--- src/rtl/io_port_pkg.sv ---
// rtl/io_port_pkg.sv - shared defaults, count-width helper and output state type for io_port_fifo
package io_port_pkg;

    localparam int DEF_DATA_W = 32;
    localparam int DEF_DEPTH  = 4;

    typedef enum logic {
        IDLE    = 1'b0,
        PENDING = 1'b1
    } out_state_t;

    // Occupancy must represent 0..depth inclusive, hence one bit more than the pointer.
    function automatic int cnt_w(input int depth);
        return $clog2(depth) + 1;
    endfunction

endpackage

--- src/rtl/io_fifo.sv ---
// rtl/io_fifo.sv - show-ahead circular input buffer with registered count/full/empty
module io_fifo
    import io_port_pkg::*;
#(
    parameter int DATA_W = DEF_DATA_W,
    parameter int DEPTH  = DEF_DEPTH
) (
    input  logic                      clock,
    input  logic                      clear,
    input  logic                      push,
    input  logic                      pop,
    input  logic [DATA_W-1:0]         wr_data,
    output logic [DATA_W-1:0]         rd_data,
    output logic                      full,
    output logic                      empty,
    output logic [cnt_w(DEPTH)-1:0]   count
);

    localparam int PTR_W = $clog2(DEPTH);
    localparam int CNT_W = cnt_w(DEPTH);

    logic [DATA_W-1:0] mem [DEPTH];
    logic [PTR_W-1:0]  wr_ptr;
    logic [PTR_W-1:0]  rd_ptr;
    logic [CNT_W-1:0]  count_d;
    logic              push_ok;
    logic              pop_ok;

    // Gating uses only registered flags, so a full buffer refuses a push even when a pop is in flight.
    assign push_ok = push & ~full;
    assign pop_ok  = pop & ~empty;

    assign rd_data = mem[rd_ptr];

    always_comb begin
        count_d = count;
        case ({push_ok, pop_ok})
            2'b10:   count_d = count + CNT_W'(1);
            2'b01:   count_d = count - CNT_W'(1);
            default: count_d = count;
        endcase
    end

    // Storage is cleared too so the head reads zero out of reset.
    always_ff @(posedge clock or posedge clear) begin
        if (clear) begin
            for (int i = 0; i < DEPTH; i++) begin
                mem[i] <= '0;
            end
            wr_ptr <= '0;
            rd_ptr <= '0;
            count  <= '0;
            full   <= 1'b0;
            empty  <= 1'b1;
        end else begin
            if (push_ok) begin
                mem[wr_ptr] <= wr_data;
                wr_ptr      <= wr_ptr + PTR_W'(1);
            end
            if (pop_ok) begin
                rd_ptr <= rd_ptr + PTR_W'(1);
            end
            count <= count_d;
            full  <= (count_d == CNT_W'(DEPTH));
            empty <= (count_d == '0);
        end
    end

endmodule

--- src/rtl/io_port_fifo.sv ---
// rtl/io_port_fifo.sv - CPU I/O port: handshaked output register plus buffered input FIFO (irq via IO_PORT_IRQ_EN)
module io_port_fifo
    import io_port_pkg::*;
#(
    parameter int DATA_W = DEF_DATA_W,
    parameter int DEPTH  = DEF_DEPTH
) (
    input  logic                      clock,
    input  logic                      clear,
    input  logic                      out_wr,
    input  logic [DATA_W-1:0]         bus_d,
    output logic [DATA_W-1:0]         out_q,
    output logic                      out_valid,
    input  logic                      out_ack,
    input  logic [DATA_W-1:0]         ext_d,
    input  logic                      ext_valid,
    output logic                      ext_ready,
    input  logic                      in_rd,
    output logic [DATA_W-1:0]         in_q,
    output logic                      in_empty,
    output logic                      in_full,
    output logic [cnt_w(DEPTH)-1:0]   in_count,
    output logic                      overrun,
    input  logic                      ovr_clr
`ifdef IO_PORT_IRQ_EN
    ,
    output logic                      irq
`endif
);

    out_state_t state_q;
    out_state_t state_d;
    logic       load_out;
    logic       drop;

    always_ff @(posedge clock or posedge clear) begin
        if (clear) begin
            state_q <= IDLE;
        end else begin
            state_q <= state_d;
        end
    end

    // A new write always wins over a concurrent ack: the device must see the latest value.
    always_comb begin
        state_d  = state_q;
        load_out = 1'b0;
        case (state_q)
            IDLE: begin
                if (out_wr) begin
                    load_out = 1'b1;
                    state_d  = PENDING;
                end
            end
            PENDING: begin
                if (out_wr) begin
                    load_out = 1'b1;
                end else if (out_ack) begin
                    state_d = IDLE;
                end
            end
            default: state_d = IDLE;
        endcase
    end

    always_ff @(posedge clock or posedge clear) begin
        if (clear) begin
            out_q <= '0;
        end else if (load_out) begin
            out_q <= bus_d;
        end
    end

    assign out_valid = (state_q == PENDING);

    io_fifo #(
        .DATA_W (DATA_W),
        .DEPTH  (DEPTH)
    ) u_fifo (
        .clock   (clock),
        .clear   (clear),
        .push    (ext_valid),
        .pop     (in_rd),
        .wr_data (ext_d),
        .rd_data (in_q),
        .full    (in_full),
        .empty   (in_empty),
        .count   (in_count)
    );

    assign ext_ready = ~in_full;
    assign drop      = ext_valid & in_full;

    always_ff @(posedge clock or posedge clear) begin
        if (clear) begin
            overrun <= 1'b0;
        end else if (drop) begin
            overrun <= 1'b1;
        end else if (ovr_clr) begin
            overrun <= 1'b0;
        end
    end

`ifdef IO_PORT_IRQ_EN
    logic ack_done;

    // Completion is the PENDING->IDLE transition taken on this edge, giving a one-cycle pulse.
    assign ack_done = (state_q == PENDING) && (state_d == IDLE);

    always_ff @(posedge clock or posedge clear) begin
        if (clear) begin
            irq <= 1'b0;
        end else begin
            irq <= ~in_empty | overrun | ack_done;
        end
    end
`endif

endmodule

--- config.mk ---
export PLATFORM = ihp-sg13g2
export DESIGN_NAME = io_port_fifo
export DESIGN_NICKNAME = d
export VERILOG_FILES = /design/src/rtl/io_port_pkg.sv /design/src/rtl/io_fifo.sv /design/src/rtl/io_port_fifo.sv
export SDC_FILE = /design/constraint.sdc
export NUM_CORES = 1
export LEC_CHECK = 0
export ABC_AREA = 1
export BUFFER_PORTS_ARGS = -buffer_cell sg13g2_buf_2
export CAP_MARGIN = 20
export CORE_ASPECT_RATIO = 0.5
export CORE_MARGIN = 20
export CORE_UTILIZATION = 56
export CTS_CLUSTER_DIAMETER = 80
export DETAILED_ROUTE_END_ITERATION = 10
export PLACE_DENSITY = 0.82
export RECOVER_POWER = 50
export SETUP_SLACK_MARGIN = 0.1
export SLEW_MARGIN = 20
export SYNTH_ARGS = -nofsm -noshare
export SYNTH_HDL_FRONTEND = slang
export SYNTH_SLANG_ARGS = --single-unit
export TNS_END_PERCENT = 20
--- constraint.sdc ---
create_clock -name clock -period 4.6 [get_ports clock]
set_input_delay 0.46 -clock clock [delete_from_list [all_inputs] [get_ports clock]]
set_output_delay 0.46 -clock clock [all_outputs]
set_load 0.05 [all_outputs]
==> impl_metrics.tcl, run 1 <==
set metrics [dict create \
    ys_ff_latch 171 \
    crit_path_max_fanout 8 \
    clkLatencyLatePin_ns 0.36 \
    ant_nets 0 \
    setup_violations 0 \
    place_hpwl_um 20500 \
    dr.pass1.iters 4 \
    cp-start-kind "flop" \
    grt_pass1_vias 6624 \
    tightest_slew_ns 0.263 \
    slew_headroom 0.895 \
    final_cells 1005 \
    h-tree-depth 5 \
    status "finished with violations" \
    final.period_utilization 0.489 \
    cts_sinks 171 \
    yosys.area.top_type "dfrbpq_1" \
    drt_iter0_drc 345 \
    post_cts_resize_count 0 \
    wirelength_um 27400 \
    synth.avg_cell_area_um2 18.3 \
    start_util 0.590 \
    synth-xor-area-share 0.00418 \
    area.growth.synth_to_final_pct 19.3 \
    grt_max_degree 17 \
    grt-ovfl-total 0 \
    drv_slew 0 \
    hold_viol 0 \
    cts_tree "done" \
    cts-root-buf "buf_8" \
    crit_path_max_incr_delay_ns 0.22 \
    synth_seq_area_share 0.604 \
    final_nets 1067 \
    netlist_instances 760 \
    port_buffers 142 \
    clock_skew_ns 0.00416 \
    wl_metal3_um 11400 \
    synthSimpleGateAreaFrac 0.121 \
    vias 6209 \
    cts_buffers 49 \
    insertedDiodeCount 0 \
    ys.flop_type "dfrbpq_1" \
    ir_worst_vdd_uv 9240 \
    cap_violations 0 \
    hold_class "primary input to flop" \
    syn-num-nets 831 \
    crit_path_cell_trace "inv_1 -> buf_1 -> buf_1 -> buf_1 -> buf_1 -> nand2_1 -> a22oi_1 -> buf_2" \
    p_leak_nw 555 \
    dieHeight_um 151 \
    synth_common_cells "199 x nand2_1, 171 x dfrbpq_1, 129 x o21ai_1, 64 x a21oi_1, 44 x inv_1" \
    gr-usage-all-layers 0.0904 \
    p_per_area_nw_per_um2 379 \
    synth.most_common_cell "nand2_1" \
    die_area_um2 39700 \
    ctsHoldBuffers 0 \
    synth_mux_area_frac 0.0418 \
    drv_fanout 1 \
    synth_top_area_share 0.604 \
    synthTopCellsByArea "dfrbpq_1 60%, nand2_1 10%, o21ai_1 8.4%, a21oi_1 4.2%, mux2_1 4.2%" \
    drc 0 \
    dp_cells 945 \
    yosysWarnings 1 \
    post_drt_wl_per_cell_um 27.3 \
    path_clk_slew_ns 0.03 \
    place.gp.congestion 0.565 \
    drive_gt1_frac 0.158 \
    coreArea_um2 23500 \
    synthesis.area_um2 13900 \
    final.setup.tns_ns 0 \
    fmax_mhz 445 \
    synth.distinct_cells 22 \
    slowest_stage "dfrbpq_1" \
    synth_compound_area_frac 0.152 \
    cts_setup_buffers 0 \
    cp-end-kind "primary output" \
    n_tap_cell 0 \
    violations "max-fanout violations" \
    crit_arrival_ns 1.79 \
    ios 143 \
    crit_top_cell "buf_1" \
    grt_pass1_wl_um 43600 \
    fin_crit_ns 2.25 \
    viasPerCell 6.18 \
    die_x_um 263 \
    drt-metal2-wl_um 15300 \
    synth_comb_area_leader "compound AO/OA/AOI/OAI gates" \
    grt_antenna_before_repair 0 \
    clockBufferDepth 3 \
    rows 28 \
    required_ns 4.14 \
    crit_type "flop to primary output" \
    wl_metal4_um 694 \
    rsz0062_at_grt "false" \
]
## worst paths after layout
check                             endpoint  cells past startpoint  slack, ns             start
setup / recovery                  in_q[10]                      8       2.35  u_fifo.rd_ptr[0]
hold / removal                     overrun                      3       0.28         ext_valid
setup reg to reg            u_fifo.mem[10]                      7       2.88       u_fifo.full
hold reg to reg            u_fifo.mem[105]                      2       0.29   u_fifo.mem[105]
max in group asynchronous   u_fifo.mem[31]                      7       3.07             clear
min in group asynchronous         out_q[9]                      2       0.44             clear
## cell usage in the layout (no fill, tap or decap), drive strengths merged
cell      n
nand2   205
inv      58
nand2b    1
a22oi    32
mux2     32
a21oi    64
nand3    12
xnor2     4
nand4     2
nor2      4
buf     290
a21o      1
o21ai   129
dfrbpq  171
## logic make-up after synthesis
| kind of cell | count (synthesis) |
|---|---|
| compound gates | 226 |
| buf+inv | 103 |
| flops | 171 |
| simple gates | 224 |
| xor+xnor | 4 |
| mux | 32 |
## where the power goes
group / switching, mW / internal (mW)
Sequential: 0.203 / 2.79
Clock: 0.480 / 1.04
Combinational: 1.25 / 0.520
Total: 1.93 / 4.34
## sequential cells by signal (all words and copies together) (netlist names)
| name | count |
|---|---|
| out_q | 32 |
| out_valid | 1 |
| overrun | 1 |
| u_fifo.count | 3 |
| u_fifo.empty | 1 |
| u_fifo.full | 1 |
| u_fifo.mem | 128 |
| u_fifo.rd_ptr | 2 |
| u_fifo.wr_ptr | 2 |
## through the flow
step	cell area, um2	hold slack, ns	setup slack, ns	util	power, mW
floorplan	13900	0.267	1.03	-	4.30
global placement	15100	0.278	2.76	0.641	4.69
detailed placement	15100	0.281	2.72	0.641	4.76
CTS	16600	0.259	2.35	0.708	6.30
global route	16600	0.254	2.16	0.704	6.54
finish	16600	0.277	2.35	0.704	6.27
## layer usage
layer | GRT usage | share of wire | vias up
Metal5 | 0 | 0 | -
Metal2 | 0.236 | 0.56 | 2924
Metal1 | - | - | 3166
Metal3 | 0.135 | 0.42 | 119
Metal4 | 0.00184 | 0.025 | 0
## final cells by class
cell class | instances | area, um2
Clock buffer | 49 | 1500
Clock inverter | 11 | 59.9
Fill cell | 1058 | 6960
Inverter | 47 | 261
Multi-Input combinational cell | 486 | 4420
Sequential cell | 171 | 8380
Timing Repair Buffer | 241 | 1940
## critical path, delay by kind of cell, from the launching register on
family	cells	cell delay, ns
flops	1	0.22
buf+inv	6	1.01
compound gates	1	0.10
simple gates	1	0.09
(Power assumes the default switching activity.)
==> run 2, diff against run 1 <==
--- a/config.mk
+++ b/config.mk
@@ -5,15 +5,15 @@
 export SDC_FILE = /design/constraint.sdc
 export NUM_CORES = 1
 export LEC_CHECK = 0
-export ABC_AREA = 1
+export ABC_AREA = 0
 export BUFFER_PORTS_ARGS = -buffer_cell sg13g2_buf_2
 export CAP_MARGIN = 20
 export CORE_ASPECT_RATIO = 0.5
 export CORE_MARGIN = 20
-export CORE_UTILIZATION = 56
+export CORE_UTILIZATION = 55
 export CTS_CLUSTER_DIAMETER = 80
 export DETAILED_ROUTE_END_ITERATION = 10
-export PLACE_DENSITY = 0.82
+export PLACE_DENSITY = 0.81
 export RECOVER_POWER = 50
 export SETUP_SLACK_MARGIN = 0.1
 export SLEW_MARGIN = 20
==> constraint.sdc (replaced) <==
create_clock -name clock -period 2.15 [get_ports clock]
set_input_delay 0.215 -clock clock [delete_from_list [all_inputs] [get_ports clock]]
set_output_delay 0.215 -clock clock [all_outputs]
set_load 0.05 [all_outputs]
==> impl_metrics.tcl, run 2 <==
set metrics [dict create \
    final.period_utilization 0.836 \
    total_power_mw 14.3 \
    cts-root-buf "buf_8" \
    layout.cells.most_common "dfrbpq_1" \
    crit_arrival_ns 1.58 \
    area.growth.synth_to_final_pct 21.4 \
    fill_cells 916 \
    gr-usage-all-layers 0.0810 \
    crit_path_max_fanout 8 \
    final_nets 728 \
    cp-start-kind "flop" \
    drv_slew 0 \
    comb_power_share 0.304 \
    largest_register "u_fifo.mem" \
    post_cts_resize_count 0 \
    drc 0 \
    violations "max-fanout violations" \
    drt_iter0_drc 132 \
    placed_cell_area_um2 14700 \
    viasPerCell 6.46 \
    crit_path_cell_trace "buf_1 -> mux4_1 -> buf_2" \
    slowest_stage "buf_1" \
    final_cell_mix "171 x dfrbpq_1, 158 x mux2_1, 145 x buf_2" \
    slew_headroom 0.839 \
    rows 28 \
    grt_pass1_vias 4889 \
    port_buffers 142 \
    post_drt_wl_per_cell_um 36.0 \
    status "finished with violations" \
    yosysWarnings 1 \
    place_hpwl_um 17700 \
    cts_tree "done" \
    grt_max_degree 17 \
    clkLatencyLatePin_ns 0.37 \
    synth_top_area_share 0.627 \
    cap_violations 0 \
    required_ns 1.93 \
    drive_gt1_frac 0.299 \
    yosys.area.top_type "dfrbpq_1" \
    cts_buffers 49 \
    ir_worst_vdd_uv 8450 \
    vias 4303 \
    clockBufferDepth 3 \
    drv_fanout 1 \
    die_x_um 260 \
    ctsHoldBuffers 0 \
    final.setup.tns_ns 0 \
    hold_viol 0 \
    sw_frac_of_total 0.268 \
    largestRegisters "u_fifo.mem: 128 flops, out_q: 32 flops, u_fifo.count: 3 flops" \
    path_clk_slew_ns 0.03 \
    synth.most_common_cell "dfrbpq_1" \
    synthesis.area_um2 13400 \
    synth.distinct_cells 30 \
    ios 143 \
    synth.avg_cell_area_um2 30.8 \
    synthTopCellsByArea "dfrbpq_1 63%, mux2_1 21%, mux4_1 9.1%, buf_8 1.9%, xnor2_1 0.65%" \
    dr.pass1.iters 4 \
    fin_crit_ns 1.80 \
    wirelength_um 24000 \
    final_area_um2 16200 \
    fmax_mhz 556 \
    largest_reg_flops 128 \
    coreArea_um2 23300 \
    n_tap_cell 0 \
    grt-ovfl-total 0 \
    grt_pass1_wl_um 36500 \
    synth_common_cells "171 x dfrbpq_1, 158 x mux2_1, 32 x mux4_1, 11 x buf_8, 9 x buf_1" \
    fin_util 0.697 \
    dieHeight_um 150 \
    p_int_mw 10.5 \
    netlist_instances 433 \
    crit_path_max_incr_delay_ns 0.39 \
    start_util 0.574 \
    switchingPower_mw 3.83 \
    grt_antenna_before_repair 0 \
    ys_ff_latch 171 \
    h-tree-depth 5 \
    setup_violations 0 \
    ant_nets 0 \
    cts_setup_buffers 0 \
    crit_type "flop to primary output" \
    p_clk_frac 0.228 \
    die_area_um2 39100 \
    insertedDiodeCount 0 \
    syn-num-nets 504 \
    p_per_area_nw_per_um2 882 \
    cts_sinks 171 \
    synth_seq_area_share 0.627 \
    clock_skew_ns 0.00553 \
    ys.flop_type "dfrbpq_1" \
    seq_power_share 0.468 \
    p_leak_nw 592 \
    rsz0062_at_grt "false" \
    tightest_slew_ns 0.404 \
    place.gp.congestion 0.540 \
    cp-end-kind "primary output" \
    hold_class "primary input to flop" \
]
## run 2: changes by cell type after synthesis, sizes merged, moves of 9 or more
| cell | delta |
|---|---|
| nand3 | -9 |
| nand2 | -202 |
| a22oi | -30 |
| mux2 | +128 |
| a21oi | -63 |
| o21ai | -129 |
| inv | -40 |
| buf | -27 |
| mux4 | +32 |
## run 2: power groups by stage
| stage | logic [mW] | registers (mW) | clock network (mW) |
|---|---|---|---|
| final | 4.35 | 6.69 | 3.26 |
| after global routing | 4.60 | 6.79 | 3.41 |
| after CTS | 4.42 | 6.70 | 3.28 |
| after detailed placement | 4.39 | 6.71 | 0 |
| after global placement | 4.34 | 6.68 | 0 |
| after floorplan | 3.38 | 6.67 | 0 |
## run 2: final timing paths
| path | startpoint | to | slack (ns) | cells past startpoint |
|---|---|---|---|---|
| setup reg to reg | u_fifo.full | u_fifo.mem[94] | 0.59 | 5 |
| hold reg to reg | overrun | overrun | 0.30 | 2 |
| min in group asynchronous | clear | out_q[5] | 0.12 | 2 |
| hold / removal | bus_d[13] | out_q[13] | 0.04 | 2 |
| max in group asynchronous | clear | u_fifo.mem[127] | 1.22 | 5 |
| setup / recovery | u_fifo.rd_ptr[1] | in_q[29] | 0.35 | 3 |
## run 2: layout make-up
cell class | instances | area (um2) | area share
Clock buffer | 49 | 1500 | 0.0927
Clock inverter | 11 | 59.9 | 0.00369
Inverter | 7 | 39.9 | 0.00246
Multi-Input combinational cell | 226 | 4510 | 0.278
Sequential cell | 171 | 8380 | 0.517
Timing Repair Buffer | 202 | 1730 | 0.107
## run 2: per-stage QoR
stage,std cells,hold WS (ns),setup slack (ns)
finish,666,0.0373,0.352
detailed placement,606,0.295,0.694
global route,666,0.0118,0.252
floorplan,433,0.299,0.248
CTS,666,0.0172,0.320
global placement,606,0.290,0.724
## run 2: kinds of logic (layout without fill, tap and decap cells)
group,after synthesis,after routing,share of synthesized area
muxes,192,192,0.309
DFF,171,171,0.627
buffers and inverters,36,269,0.0346
and+or+nand+nor,21,21,0.0162
xor gates and xnor gates,8,8,0.00869
AOI/OAI and AO/OA,5,5,0.00434
## run 2: critical path, delay by kind of cell (launching register included)
kind	cells	cell delay [ns]
muxes	1	0.35
DFF	1	0.32
buffers and inverters	2	0.54
## run 2: per-layer routing
metal / routed length, um / GRT usage / share of wire
Metal4: 215 / 0 / 0.0090
Metal2: 13900 / 0.214 / 0.58
Metal3: 9910 / 0.122 / 0.41
Metal5: 0 / 0 / 0
==> run 3, diff against run 2 <==
==> constraint.sdc (replaced) <==
create_clock -name clock -period 1.8 [get_ports clock]
set_input_delay 0.18 -clock clock [delete_from_list [all_inputs] [get_ports clock]]
set_output_delay 0.18 -clock clock [all_outputs]
set_load 0.05 [all_outputs]
==> impl_metrics.tcl, run 3 (synthesis results as in run 2) <==
set metrics [dict create \
    vias 4378 \
    area.growth.synth_to_final_pct 25.7 \
    dp_cells 616 \
    drv_slew 0 \
    final.setup.tns_ns 0 \
    fill_cells 878 \
    seqCellArea_um2 8380 \
    r2r_end "u_fifo.mem[9]" \
    hold_end "out_q[6]" \
    largest_register "u_fifo.mem" \
    cts-root-buf "buf_8" \
    place.gp.congestion 0.531 \
    dr.pass1.iters 4 \
    grt_pass1_vias 4955 \
    drt_iter0_drc 179 \
    grt_max_degree 17 \
    largestRegisters "u_fifo.mem: 128 flops, out_q: 32 flops, u_fifo.count: 3 flops" \
    ios 143 \
    clock_skew_ns 0.00665 \
    multi_input_area_um2 4510 \
    p_per_area_nw_per_um2 1020 \
    clkLatencyLatePin_ns 0.37 \
    status "finished with violations" \
    largest_reg_flops 128 \
    cp-start-kind "flop" \
    r2r_cells 4 \
    hold_viol 0 \
    wirelength_um 23900 \
    r2r_slack_ns 0.29 \
    crit_type "flop to primary output" \
    p_leak_nw 570 \
    cap_violations 0 \
    cts_buffers 49 \
    slew_headroom 0.820 \
    final_nets 767 \
    grt_pass1_wl_um 36600 \
    required_ns 1.62 \
    final_cell_mix "171 x dfrbpq_1, 158 x mux2_1, 148 x buf_2" \
    crit_path_max_fanout 8 \
    fmax_mhz 628 \
    final_cells 705 \
    port_buffers 142 \
    n_tap_cell 0 \
    clockBufferDepth 3 \
    h-tree-depth 5 \
    start_util 0.574 \
    insertedDiodeCount 0 \
    drive_gt1_frac 0.288 \
    post_drt_wl_per_cell_um 33.9 \
    gr-usage-all-layers 0.0813 \
    drc 0 \
    tightest_slew_ns 0.451 \
    fin_crit_ns 1.59 \
    viasPerCell 6.21 \
    cts_sinks 171 \
    die_x_um 260 \
    violations "max-fanout violations" \
    drv_fanout 1 \
    cts_setup_buffers 0 \
    hold_class "primary input to flop" \
    path_clk_slew_ns 0.03 \
    rows 28 \
    rr_startpoint "u_fifo.full" \
    grt_antenna_before_repair 0 \
    cts_tree "done" \
    whs_path_depth 2 \
    coreArea_um2 23300 \
    hold_slack_ns 0.0170 \
    die_area_um2 39100 \
    layout.cells.most_common "dfrbpq_1" \
    post_cts_resize_count 0 \
    final.period_utilization 0.885 \
    setup_violations 0 \
    crit_arrival_ns 1.41 \
    min_from "bus_d[6]" \
    place_hpwl_um 17700 \
    grt-ovfl-total 0 \
    rsz0062_at_grt "false" \
    cp-end-kind "primary output" \
    ant_nets 0 \
    dieHeight_um 150 \
    ctsHoldBuffers 26 \
    ir_worst_vdd_uv 12000 \
]
## run 3: changes by cell type in the layout (fill, tap and decap cells not counted)
cell | before | now
dlygate4sd3_1 | 0 | 29
buf_1 | 57 | 63
buf_2 | 145 | 148
buf_8 | 33 | 34
## run 3: through the flow
step	setup WS, ns	power [mW]	cell area, um2	utilization
after floorplan	0.664	12.0	13400	-
after global placement	0.435	13.2	14800	0.635
after detailed placement	0.355	13.3	14800	0.635
after CTS	0.192	17.2	16800	0.720
after global routing	0.130	17.7	16800	0.721
final	0.207	17.1	16800	0.721
## run 3: final cells by class
type,instances,share of cell area
Clock buffer,49,0.0896
Inverter,7,0.00238
Timing Repair Buffer,241,0.137
Clock inverter,11,0.00357
Sequential cell,171,0.499
Multi-Input combinational cell,226,0.269
## run 3: worst max path at each step
stage | start | endpoint | slack, ns | cells past startpoint
2_1_floorplan | clear | out_q[0] | 0.66 | 1
3_3_place_gp | ext_valid | u_fifo.mem[25] | 0.44 | 5
3_5_place_dp | ext_valid | u_fifo.mem[9] | 0.36 | 5
4_1_cts | u_fifo.rd_ptr[1] | in_q[23] | 0.19 | 3
5_1_grt | u_fifo.rd_ptr[1] | in_q[13] | 0.13 | 3
6_report | u_fifo.rd_ptr[1] | in_q[23] | 0.21 | 3
## run 3: critical path, stage by stage, from the launching register on
cell and delay, ns:
dfrbpq_1 0.30, buf_2 0.29, mux4_1 0.31, buf_2 0.15
## run 3: layer usage
metal   track usage  routed length [um]  share of wire  up-vias
Metal4            0                 248          0.010        0
Metal1            -                   -              -     2302
Metal2        0.218               13900           0.58     2029
Metal3        0.120                9720           0.41       47
Metal5            0                   0              0        -
## run 3: report_power, final
group,switching [mW],internal (mW)
logic,2.70,2.56
clock network,1.23,2.65
registers,0.625,7.35
total,4.55,12.6
